[src/rtl/button_debounce_if.sv]
// Pushbutton pin and its conditioned outputs (level plus press/release pulses).
interface button_debounce_if;
    logic btn_raw;
    logic btn_level;
    logic btn_press;
    logic btn_release;

    modport master (
        output btn_raw,
        input  btn_level,
        input  btn_press,
        input  btn_release
    );

    modport slave (
        input  btn_raw,
        output btn_level,
        output btn_press,
        output btn_release
    );
endinterface

[src/rtl/button_debounce.sv]
// Pushbutton conditioner: 2-flop synchronizer, debounce counter and a 4-state FSM
// producing a stable pressed level plus single-cycle press/release pulses.
module button_debounce #(
    parameter int DEBOUNCE_CYCLES = 20,
    parameter bit ACTIVE_LOW      = 1'b1
) (
    input  logic               clk,
    input  logic               reset,
    button_debounce_if.slave   bus
);
    localparam int CW = $clog2(DEBOUNCE_CYCLES);
    localparam logic [CW-1:0] CNT_LAST = CW'(DEBOUNCE_CYCLES - 1);

    typedef enum logic [1:0] {
        IDLE         = 2'd0,
        PRESS_WAIT   = 2'd1,
        PRESSED      = 2'd2,
        RELEASE_WAIT = 2'd3
    } state_t;

    state_t        state;
    logic [CW-1:0] cnt;
    logic          p;
    logic          s1, s2;
    logic          level_q, press_q, release_q;

    // Normalized so that 1 always means "pressed" regardless of board wiring.
    assign p = bus.btn_raw ^ ACTIVE_LOW;

    always_ff @(posedge clk or negedge reset) begin
        if (!reset) begin
            s1 <= 1'b0;
            s2 <= 1'b0;
        end else begin
            s1 <= p;
            s2 <= s1;
        end
    end

    always_ff @(posedge clk or negedge reset) begin
        if (!reset) begin
            state     <= IDLE;
            cnt       <= '0;
            level_q   <= 1'b0;
            press_q   <= 1'b0;
            release_q <= 1'b0;
        end else begin
            press_q   <= 1'b0;
            release_q <= 1'b0;
            case (state)
                IDLE: begin
                    if (s2) begin
                        state <= PRESS_WAIT;
                        cnt   <= '0;
                    end
                end
                PRESS_WAIT: begin
                    if (!s2) begin
                        state <= IDLE;
                    end else if (cnt == CNT_LAST) begin
                        state   <= PRESSED;
                        level_q <= 1'b1;
                        press_q <= 1'b1;
                    end else begin
                        cnt <= cnt + 1'b1;
                    end
                end
                PRESSED: begin
                    if (!s2) begin
                        state <= RELEASE_WAIT;
                        cnt   <= '0;
                    end
                end
                RELEASE_WAIT: begin
                    // A bounce back to pressed keeps the level high; only a full quiet run releases.
                    if (s2) begin
                        state <= PRESSED;
                    end else if (cnt == CNT_LAST) begin
                        state     <= IDLE;
                        level_q   <= 1'b0;
                        release_q <= 1'b1;
                    end else begin
                        cnt <= cnt + 1'b1;
                    end
                end
                default: begin
                    state   <= IDLE;
                    level_q <= 1'b0;
                end
            endcase
        end
    end

    assign bus.btn_level   = level_q;
    assign bus.btn_press   = press_q;
    assign bus.btn_release = release_q;
endmodule
[src/flat_wrapper.sv]
// flat-port wrapper written by rule: the top's interface ports become plain ports
module button_debounce_flat 
#(
    parameter int DEBOUNCE_CYCLES = 20,
    parameter bit ACTIVE_LOW      = 1'b1
)
  (clk, reset, bus_btn_raw, bus_btn_level, bus_btn_press, bus_btn_release);
  button_debounce_if bus_i ();
  input  logic clk;
  input  logic reset;
  input wire logic [$bits(bus_i.btn_raw)-1:0] bus_btn_raw;
  output wire logic [$bits(bus_i.btn_level)-1:0] bus_btn_level;
  output wire logic [$bits(bus_i.btn_press)-1:0] bus_btn_press;
  output wire logic [$bits(bus_i.btn_release)-1:0] bus_btn_release;
  assign bus_i.btn_raw = bus_btn_raw;
  assign bus_btn_level = bus_i.btn_level;
  assign bus_btn_press = bus_i.btn_press;
  assign bus_btn_release = bus_i.btn_release;
  button_debounce #(.DEBOUNCE_CYCLES(DEBOUNCE_CYCLES), .ACTIVE_LOW(ACTIVE_LOW)) u_core (.clk(clk), .reset(reset), .bus(bus_i));
endmodule
[config.mk]
export PLATFORM = ihp-sg13g2
export DESIGN_NAME = button_debounce_flat
export DESIGN_NICKNAME = d
export VERILOG_FILES = /design/src/rtl/button_debounce_if.sv /design/src/rtl/button_debounce.sv /design/src/flat_wrapper.sv
export SDC_FILE = /design/constraint.sdc
export NUM_CORES = 1
export LEC_CHECK = 0
export BUFFER_PORTS_ARGS = -buffer_cell sg13g2_buf_2
export CORE_AREA = 18 18 81 84
export DETAILED_ROUTE_END_ITERATION = 12
export DIE_AREA = 0 0 99 102
export PLACE_DENSITY_LB_ADDON = 0.25
export SETUP_SLACK_MARGIN = 0.3
export SYNTH_ARGS = -nofsm -noshare
export SYNTH_HDL_FRONTEND = slang
export SYNTH_SLANG_ARGS = --single-unit
[constraint.sdc]
create_clock -name clk -period 1.33 [get_ports clk]
set_input_delay 0.0665 -clock clk [delete_from_list [all_inputs] [get_ports clk]]
set_output_delay 0.0665 -clock clk [all_outputs]
set_load 0.01 [all_outputs]
==> out/results.ini, run 1 <==
[run_status]
status=completed

[logic_synthesis]
yosys_warnings=1
netlist_instances=52
synth_top_area_cell=dfrbpq_1
synth_area_leaders=dfrbpq_1, nand2_1, nor3_1, nand4_1, a21oi_1
syn-cell-area_um2=945
syn_avg_cell_area_um2=18.2
synthesis.nets=55
ys_types=16
synth_top_cell_area_share_pct=62.2
yosysSeqAreaShare_pct=62.2
synth_seq_cells=12

[place]
dpl.hpwl_um=893
io_buffers=5
placed_cells=58
gp_congestion=0.453
place_ws_ns=0.337

[die]
die_w_um=99
taps=0
rows=17
die_y_um=102
dieArea_mm2=0.0101
core-area_mm2=0.00401
start_util_pct=23.6
ioPinCount=6

[worst_setup_path]
cp.arrival_ns=0.97
startpoint=u_core.state[0]
cp.required_ns=1.37
critical-path-slowest-cell=dfrbpq_1
cp-start-kind=flip-flop
r2r_start=u_core.state[0]
worst-setup-path-type=flip-flop to flip-flop
worstPathCellList=nor2b_1 -> nand4_1 -> buf_4 -> or2_1 -> a22oi_1
cpPeakStageDelay_ns=0.23
worst_setup_path_end_kind=flip-flop
cp_max_fo=6

[sta]
clock.fmax_ghz=1.07
drv_fanout=0
worst_pin_slew_ns=0.232
rsz0062_at_grt=no
fin_ws_ns=0.397
tns_ns=0
slew_headroom_pct=90.8
timing.final.crit_period_ns=0.933
drv_slew=0
setup_viol=0
clock_skew_ns=0.00332
finalCritPeriodShare_pct=70.1
finalHoldViolCount=0

[global_route]
grt_pass1_vias=364
antenna_found_initial=0
grt.total_usage_pct=1.87
grt_pass1_wl_mm=1.97
grt_max_degree=9
grt_remaining_overflow=0

[cells_and_area]
diodes=0
drive_gt1_share_pct=15.9
fin_nets=68
layout_commonest_cell=dfrbpq_1
instances_no_fill=63
area_delta_synth_final_pct=11.7
layout_common_cells=dfrbpq_1, buf_2, nand2_1

[clock_tree]
cts.path.max_buffers=2
htree_levels=1
clock_latency_ns=0.16
cts_tree=done
cts.sinks=12
cts_root_buf=buf_2
post_cts_resized=0
clkTransAtPathRegs_ns=0.06
cts_buffers=3

[pwr]
irDropWorstVdd_uv=3820
leakagePower_nw=189
power.density_mw_per_mm2=741

[route]
drt_wl_total_mm=1.17
wire_per_inst_um=18.5
route.detailed.drc=0
drt-initial-drc-count=47
drt.antenna.violating_nets=0
drtPass1Iterations=4
via_count=384
avgViaCountPerCell=6.10

[run]
cap_violations=0

[hold_path]
worstHoldPathType=input port to asynchronous set/reset pin

report_power, final:
part           switching, mW  total [mW]  internal [mW]
logic                 0.0377      0.0740         0.0363
clock network         0.0643       0.109         0.0450
registers             0.0448       0.599          0.555
logic make-up (layout without fill, tap and decap cells):
family / count (synthesis) / after routing / share of synthesized area [%]
AND/OR/NAND/NOR: 22 / 22 / 21.3
flip-flops: 12 / 12 / 62.2
AO/OA/AOI/OAI: 10 / 10 / 9.97
buffers and inverters: 6 / 17 / 3.46
XOR/XNOR: 2 / 2 / 3.07
worst paths after layout:
check | to | slack (ns) | cells after the start
worst max-delay path | u_core.bus.btn_level | 0.40 | 5
worst min-delay path | u_core.state[0] | 0.14 | 1
worst max register to register | u_core.bus.btn_level | 0.40 | 5
worst min register to register | u_core.s2 | 0.20 | 0
max in group asynchronous | u_core.cnt[0] | 0.97 | 2
min in group clk | u_core.s2 | 0.20 | 0
synthesized netlist by cell type (all sizes together):
master	number
dfrbpq	12
nand2	7
inv	6
nor3	5
a21oi	4
nand4	4
o21ai	4
a22oi	2
nor2b	2
and2	1
nand3	1
nand3b	1
or2	1
xnor2	1
xor2	1
critical path, delay by kind of cell (launching register included):
kind / cells / cell delay, ns
buffers and inverters: 1 / 0.13
and+or+nand+nor: 3 / 0.38
DFF: 1 / 0.23
AOI/OAI and AO/OA: 1 / 0.07
sequential cells by signal, summed over array words and instances (netlist names):
signal and cells:
u_core.bus.btn_press 1, u_core.bus.btn_release 1, u_core.cnt 5, u_core.s2 1, u_core.s1 1, u_core.state 2
u_core.bus.btn_level 1
timing repair:
item                       4_1_cts  5_1_grt
setup endpoints to repair        0        3
hold endpoints to repair         0        1
hold buffers                     0        1
setup buffers                    0        1
layout make-up:
cell class	instances	area (µm²)
multi-input cells	34	325
clock buffers	3	27.2
fillers	271	2950
inverters	6	32.7
repair buffers	8	83.5
flip-flops and latches	12	588
stage by stage:
step / cell area (µm²) / hold WS, ns / utilization (%) / power [mW]
finish: 1060 / 0.135 / 26.3 / 0.783
global placement: 998 / 0.178 / 24.9 / 0.682
floorplan: 945 / 0.117 / - / 0.653
detailed placement: 998 / 0.178 / 24.9 / 0.680
global route: 1060 / 0.124 / 26.3 / 0.824
CTS: 1030 / 0.00232 / 25.6 / 0.785
layer usage:
metal | global-route usage, % | routed length [µm]
Metal2 | 4.42 | 651
Metal3 | 3.16 | 513
Metal4 | 0 | 3
Metal5 | 0 | 0
No activity file was read; power rests on OpenSTA's default activity.
==> inputs of run 2 (changes only) <==
==> constraint.sdc (replaced) <==
create_clock -name clk -period 0.8 [get_ports clk]
set_input_delay 0.04 -clock clk [delete_from_list [all_inputs] [get_ports clk]]
set_output_delay 0.04 -clock clk [all_outputs]
set_load 0.01 [all_outputs]
==> out/results.ini, run 2 (synthesized netlist as in run 1, its figures left out) <==
[place]
placed_area_mm2=0.00107  ; was 998 µm²
gp_congestion=0.471  ; was 0.453
placed_cells=66  ; was 58
io_buffers=5  ; unchanged
dpl.hpwl_mm=1.01  ; was 893 µm
place_ws_ns=-0.0111  ; was 0.337 ns

[cells_and_area]
regArea_um2=602  ; was 588 µm²
largest_reg_flops=5  ; unchanged
multi_input_area_um2=350  ; was 325 µm²
drive_gt1_share_pct=28.4  ; was 15.9%
regMostFlops=u_core.cnt  ; unchanged
area_delta_synth_final_pct=29.4  ; was 11.7%
layout_common_cells=buf_1, buf_2, dfrbpq_2  ; was dfrbpq_1, buf_2, nand2_1
diodes=0  ; unchanged
fin_nets=85  ; was 68
largestRegisters=u_core.cnt x5, u_core.state x2  ; unchanged
fill_cells=272  ; was 271
design_area_mm2=0.00122  ; was 0.00106 mm²
instances_no_fill=81  ; was 63
layout_commonest_cell=buf_1  ; was dfrbpq_1

[worst_setup_path]
worst-path-buf-inv=1  ; unchanged
r2r_cells=5  ; unchanged
worstPathCellList=nor2b_1 -> nand4_1 -> buf_2 -> or2_1 -> a22oi_1  ; was nor2b_1 -> nand4_1 -> buf_4 -> or2_1 -> a22oi_1
cp_max_fo=3  ; was 6
cpPeakStageDelay_ns=0.21  ; was 0.23 ns
startpoint=u_core.state[0]  ; unchanged
worstReg2RegEnd=u_core.bus.btn_level  ; unchanged
cp.arrival_ns=0.90  ; was 0.97 ns
ff2ff_setup_slack_ns=-0.04  ; was 0.40 ns
worst-setup-path-type=flip-flop to flip-flop  ; unchanged
crit_family=simple AND/OR/NAND/NOR gates  ; unchanged
cp.depth=5  ; unchanged
cp-start-kind=flip-flop  ; unchanged
critical-path-slowest-cell=dfrbpq_2  ; was dfrbpq_1
cp.required_ns=0.85  ; was 1.37 ns
worst_setup_path_end_kind=flip-flop  ; unchanged
r2r_start=u_core.state[0]  ; unchanged

[sta]
rsz0062_at_grt=yes  ; was no
finalCritPeriodShare_pct=105  ; was 70.1%
drv_slew=0  ; unchanged
hold-worst-slack_ns=0.114  ; was 0.135 ns
slew_headroom_pct=90.8  ; about the same
setup_viol=5  ; was 0
clock.fmax_ghz=1.19  ; was 1.07 GHz
worst_pin_slew_ns=0.232  ; about the same
drv_fanout=0  ; unchanged
clock_skew_ns=0.00642  ; was 0.00332 ns
fin_ws_ns=-0.0436  ; was 0.397 ns
finalHoldViolCount=0  ; unchanged
timing.final.crit_period_ns=0.844  ; was 0.933 ns

[pwr]
leakagePower_nw=178  ; was 189 nW
finalPower_mw=1.40  ; was 783 µW
irDropWorstVdd_uv=4090  ; was 3820 µV
power.density_mw_per_mm2=1140  ; was 741 mW/mm²

[run]
cap_violations=0  ; unchanged

[clock_tree]
cts.sinks=12  ; unchanged
cts_root_buf=buf_2  ; unchanged
cts.path.max_buffers=2  ; unchanged
clkTransAtPathRegs_ns=0.07  ; was 0.06 ns
htree_levels=1  ; unchanged
clock_latency_ns=0.17  ; was 0.16 ns
cts_tree=done  ; unchanged
cts_buffers=3  ; unchanged

[route]
drt-initial-drc-count=40  ; was 47
dr_wl_metal4_um=69  ; was 3 µm
wire_per_inst_um=18.7  ; was 18.5 µm
drtPass1Iterations=4  ; unchanged
drt.antenna.violating_nets=0  ; unchanged
avgViaCountPerCell=5.38  ; was 6.10
drt_wl_total_mm=1.52  ; was 1.17 mm
route.detailed.drc=0  ; unchanged
metal3_length_um=627  ; was 513 µm
metal2_length_um=820  ; was 651 µm
via_count=436  ; was 384

[run_status]
failed_checks=setup timing
status=finished with violations  ; was completed

[hold_path]
worstHoldPathType=input port to asynchronous set/reset pin  ; unchanged

[die]
dieArea_mm2=0.0101  ; unchanged
die_w_um=99  ; unchanged
start_util_pct=23.6  ; unchanged
core-area_mm2=0.00401  ; unchanged
rows=17  ; unchanged
die_y_um=102  ; unchanged
taps=0  ; unchanged
ioPinCount=6  ; unchanged

[global_route]
grt_pass1_vias=428  ; was 364
antenna_found_initial=0  ; unchanged
grt.total_usage_pct=2.40  ; was 1.87%
grt_pass1_wl_mm=2.49  ; was 1.97 mm
grt_max_degree=9  ; unchanged
grt_remaining_overflow=0  ; unchanged

run 2: cell types whose count changed in the layout (fill, tap and decap cells not counted), moves of 2 or more:
cell,previous run,this run
dfrbpq_2,0,8
dfrbpq_1,12,4
buf_1,1,18
nor3_2,0,3
buf_2,8,10
nor3_1,5,2
run 2: per-layer routing:
layer	share of wire, %	vias up	global-route usage [%]
Metal4	4.5	0	0
Metal2	54	179	6.63
Metal3	41	9	3.31
Metal5	0	-	0
Metal1	-	248	-
run 2: metrics by stage:
stage          util, %  setup TNS (ns)
2_1_floorplan        -          -0.140
3_3_place_gp      26.7         -0.0363
3_5_place_dp      26.7         -0.0147
4_1_cts           29.3          -0.104
5_1_grt           30.5           -1.05
6_report          30.5          -0.134
run 2: cell type report:
type                       instances  area share, %
inverter                           6           2.67
clock buffer                       4           2.82
multi-input combinational         34           28.6
timing repair buffer              25           16.6
sequential                        12           49.3
run 2: timing repair:
item                                    4_1_cts  5_1_grt
setup buffers                                 7        3
gates resized for setup                       2        5
endpoints found under the setup margin       11       13
gates cloned                                  0        0
pin swaps                                     3        3
hold buffers                                  1        0
endpoints found under the hold margin         1        0
run 2: where the power goes:
part	total (mW)	internal (mW)	switching, mW
clock network	0.216	0.0891	0.126
logic	0.172	0.0832	0.0892
registers	1.01	0.937	0.0719
total	1.40	1.11	0.287
run 2: worst max path at each step:
stage,endpoint,slack [ns]
floorplan,u_core.bus.btn_level,-0.07
global placement,u_core.state[1],-0.01
detailed placement,u_core.bus.btn_level,-0.01
CTS,u_core.bus.btn_level,-0.03
global route,u_core.bus.btn_level,-0.16
finish,u_core.bus.btn_level,-0.04
==> inputs of run 3 (changes only) <==
==> constraint.sdc (replaced) <==
create_clock -name clk -period 0.89 [get_ports clk]
set_input_delay 0.0445 -clock clk [delete_from_list [all_inputs] [get_ports clk]]
set_output_delay 0.0445 -clock clk [all_outputs]
set_load 0.01 [all_outputs]
==> out/results.ini, run 3 (synthesized netlist as in run 1, its figures left out) <==
[cells_and_area]
diodes=0  ; unchanged
layout_common_cells=buf_1, buf_2, dfrbpq_2  ; unchanged
fill_cells=273  ; was 272
regMostFlops=u_core.cnt  ; unchanged
drive_gt1_share_pct=29.3  ; was 28.4%
largestRegisters=u_core.cnt x5, u_core.state x2  ; unchanged
largest_reg_flops=5  ; unchanged
multi_input_area_um2=347  ; was 350 µm²
regArea_um2=601  ; was 602 µm²
area_delta_synth_final_pct=30.5  ; was 29.4%
layout_commonest_cell=buf_1  ; unchanged
fin_nets=86  ; was 85

[worst_setup_path]
cp-start-kind=flip-flop  ; unchanged
r2r_cells=5  ; unchanged
startpoint=u_core.state[0]  ; unchanged
ff2ff_setup_slack_ns=0.06  ; was -0.04 ns
worst_setup_path_end_kind=flip-flop  ; unchanged
cpPeakStageDelay_ns=0.20  ; was 0.21 ns
worstPathCellList=nor2b_1 -> nand4_1 -> buf_4 -> and2_1 -> a21oi_1  ; was nor2b_1 -> nand4_1 -> buf_2 -> or2_1 -> a22oi_1
worst-path-buf-inv=1  ; unchanged
r2r_start=u_core.state[0]  ; unchanged
cp.arrival_ns=0.88  ; was 0.90 ns
crit_family=simple AND/OR/NAND/NOR gates  ; unchanged
cp_max_fo=5  ; was 3
cp.required_ns=0.93  ; was 0.85 ns
worst-setup-path-type=flip-flop to flip-flop  ; unchanged
critical-path-slowest-cell=dfrbpq_2  ; unchanged
worstReg2RegEnd=u_core.cnt[0]  ; was u_core.bus.btn_level

[clock_tree]
cts_tree=done  ; unchanged
cts_root_buf=buf_2  ; unchanged
clkTransAtPathRegs_ns=0.07  ; about the same
cts.sinks=12  ; unchanged
clock_latency_ns=0.17  ; about the same
htree_levels=1  ; unchanged
cts_buffers=3  ; unchanged
cts.path.max_buffers=2  ; unchanged

[route]
avgViaCountPerCell=5.34  ; was 5.38
via_count=438  ; was 436
route.detailed.drc=0  ; unchanged
drtPass1Iterations=3  ; was 4
drt.antenna.violating_nets=0  ; unchanged
drt_wl_total_mm=1.50  ; was 1.52 mm
drt-initial-drc-count=34  ; was 40
wire_per_inst_um=18.3  ; was 18.7 µm

[sta]
slew_headroom_pct=91.0  ; was 90.8%
hold-worst-slack_ns=0.105  ; was 0.114 ns
rsz0062_at_grt=yes  ; unchanged
drv_slew=0  ; unchanged
clock_skew_ns=0.00789  ; was 0.00642 ns
fin_ws_ns=0.0584  ; was -0.0436 ns
clock.fmax_ghz=1.20  ; was 1.19 GHz
worst_pin_slew_ns=0.225  ; was 0.232 ns
finalCritPeriodShare_pct=93.4  ; was 105%
finalHoldViolCount=0  ; unchanged
timing.final.crit_period_ns=0.832  ; was 0.844 ns
drv_fanout=0  ; unchanged
tns_ns=0  ; was -0.134 ns
setup_viol=0  ; was 5

[pwr]
intPower_mw=1.02  ; was 1.11 mW
irDropWorstVdd_uv=2570  ; was 4090 µV
finalPower_mw=1.28  ; was 1.40 mW
p_switching_uw=261  ; was 287 µW
leakagePower_nw=178  ; about the same
seqPwrFrac_pct=70.7  ; was 72.2%
clkPwrFrac_pct=15.0  ; was 15.4%
swShare_pct=20.4  ; was 20.6%
power.density_mw_per_mm2=1040  ; was 1140 mW/mm²
comb_power_share_pct=14.3  ; was 12.3%

[die]
start_util_pct=23.6  ; unchanged
core-area_mm2=0.00401  ; unchanged
dieArea_mm2=0.0101  ; unchanged
die_w_um=99  ; unchanged
rows=17  ; unchanged
taps=0  ; unchanged
die_y_um=102  ; unchanged
ioPinCount=6  ; unchanged

[place]
gp_congestion=0.471  ; about the same
io_buffers=5  ; unchanged
place_ws_ns=0.0200  ; was -0.0111 ns
dpl.hpwl_um=963  ; was 1.01 mm

[global_route]
antenna_found_initial=0  ; unchanged
grt_pass1_vias=455  ; was 428
grt_pass1_wl_mm=2.54  ; was 2.49 mm
grt_remaining_overflow=0  ; unchanged
grt.total_usage_pct=2.45  ; was 2.40%
grt_max_degree=9  ; unchanged

[hold_path]
worstHoldPathType=input port to asynchronous set/reset pin  ; unchanged

[run_status]
status=completed  ; was finished with violations

[run]
cap_violations=0  ; unchanged

[run 3: power groups by stage]
stage / clock network [mW] / logic (mW) / registers (mW)
global placement: 0 / 0.114 / 0.925
detailed placement: 0 / 0.114 / 0.926
finish: 0.192 / 0.183 / 0.903
floorplan: 0 / 0.0821 / 0.910
CTS: 0.200 / 0.135 / 0.912
global route: 0.229 / 0.204 / 0.910
[run 3: worst max path at each step]
| stage | end | slack, ns | cells after the start |
|---|---|---|---|
| 2_1_floorplan | u_core.bus.btn_level | 0.02 | 4 |
| 3_3_place_gp | u_core.bus.btn_level | 0.05 | 4 |
| 3_5_place_dp | u_core.bus.btn_level | 0.02 | 4 |
| 4_1_cts | u_core.bus.btn_level | 0.08 | 5 |
| 5_1_grt | u_core.bus.btn_level | 0.01 | 5 |
| 6_report | u_core.cnt[0] | 0.06 | 5 |
[run 3: what timing repair did]
action,CTS,global route
setup buffers,8,8
endpoints found under the hold margin,1,0
resized for setup,3,2
hold buffers,1,0
cloned,0,0
setup endpoints to repair,10,10
pin swaps,5,4
[run 3: metrics by stage]
stage / cell area [µm²] / instances / util, %
finish: 1230 / 82 / 30.8
global route: 1230 / 82 / 30.8
CTS: 1160 / 74 / 29.0
detailed placement: 1030 / 61 / 25.8
global placement: 1030 / 61 / 25.8
floorplan: 958 / 52 / -
[run 3: area by class of cell]
| class | count | share of cell area [%] |
|---|---|---|
| clock buffer | 4 | 2.79 |
| inverter | 6 | 2.65 |
| multi-input combinational | 34 | 28.1 |
| sequential | 12 | 48.7 |
| timing repair buffer | 26 | 17.8 |
[run 3: layer usage]
metal   vias up  routed length [µm]  global-route usage [%]  share of wire, %
Metal1      249                   -                       -                 -
Metal2      183                 816                    6.35                54
Metal3        6                 626                    3.72                42
Metal4        0                  58                       0               3.9
Metal5        -                   0                       0                 0
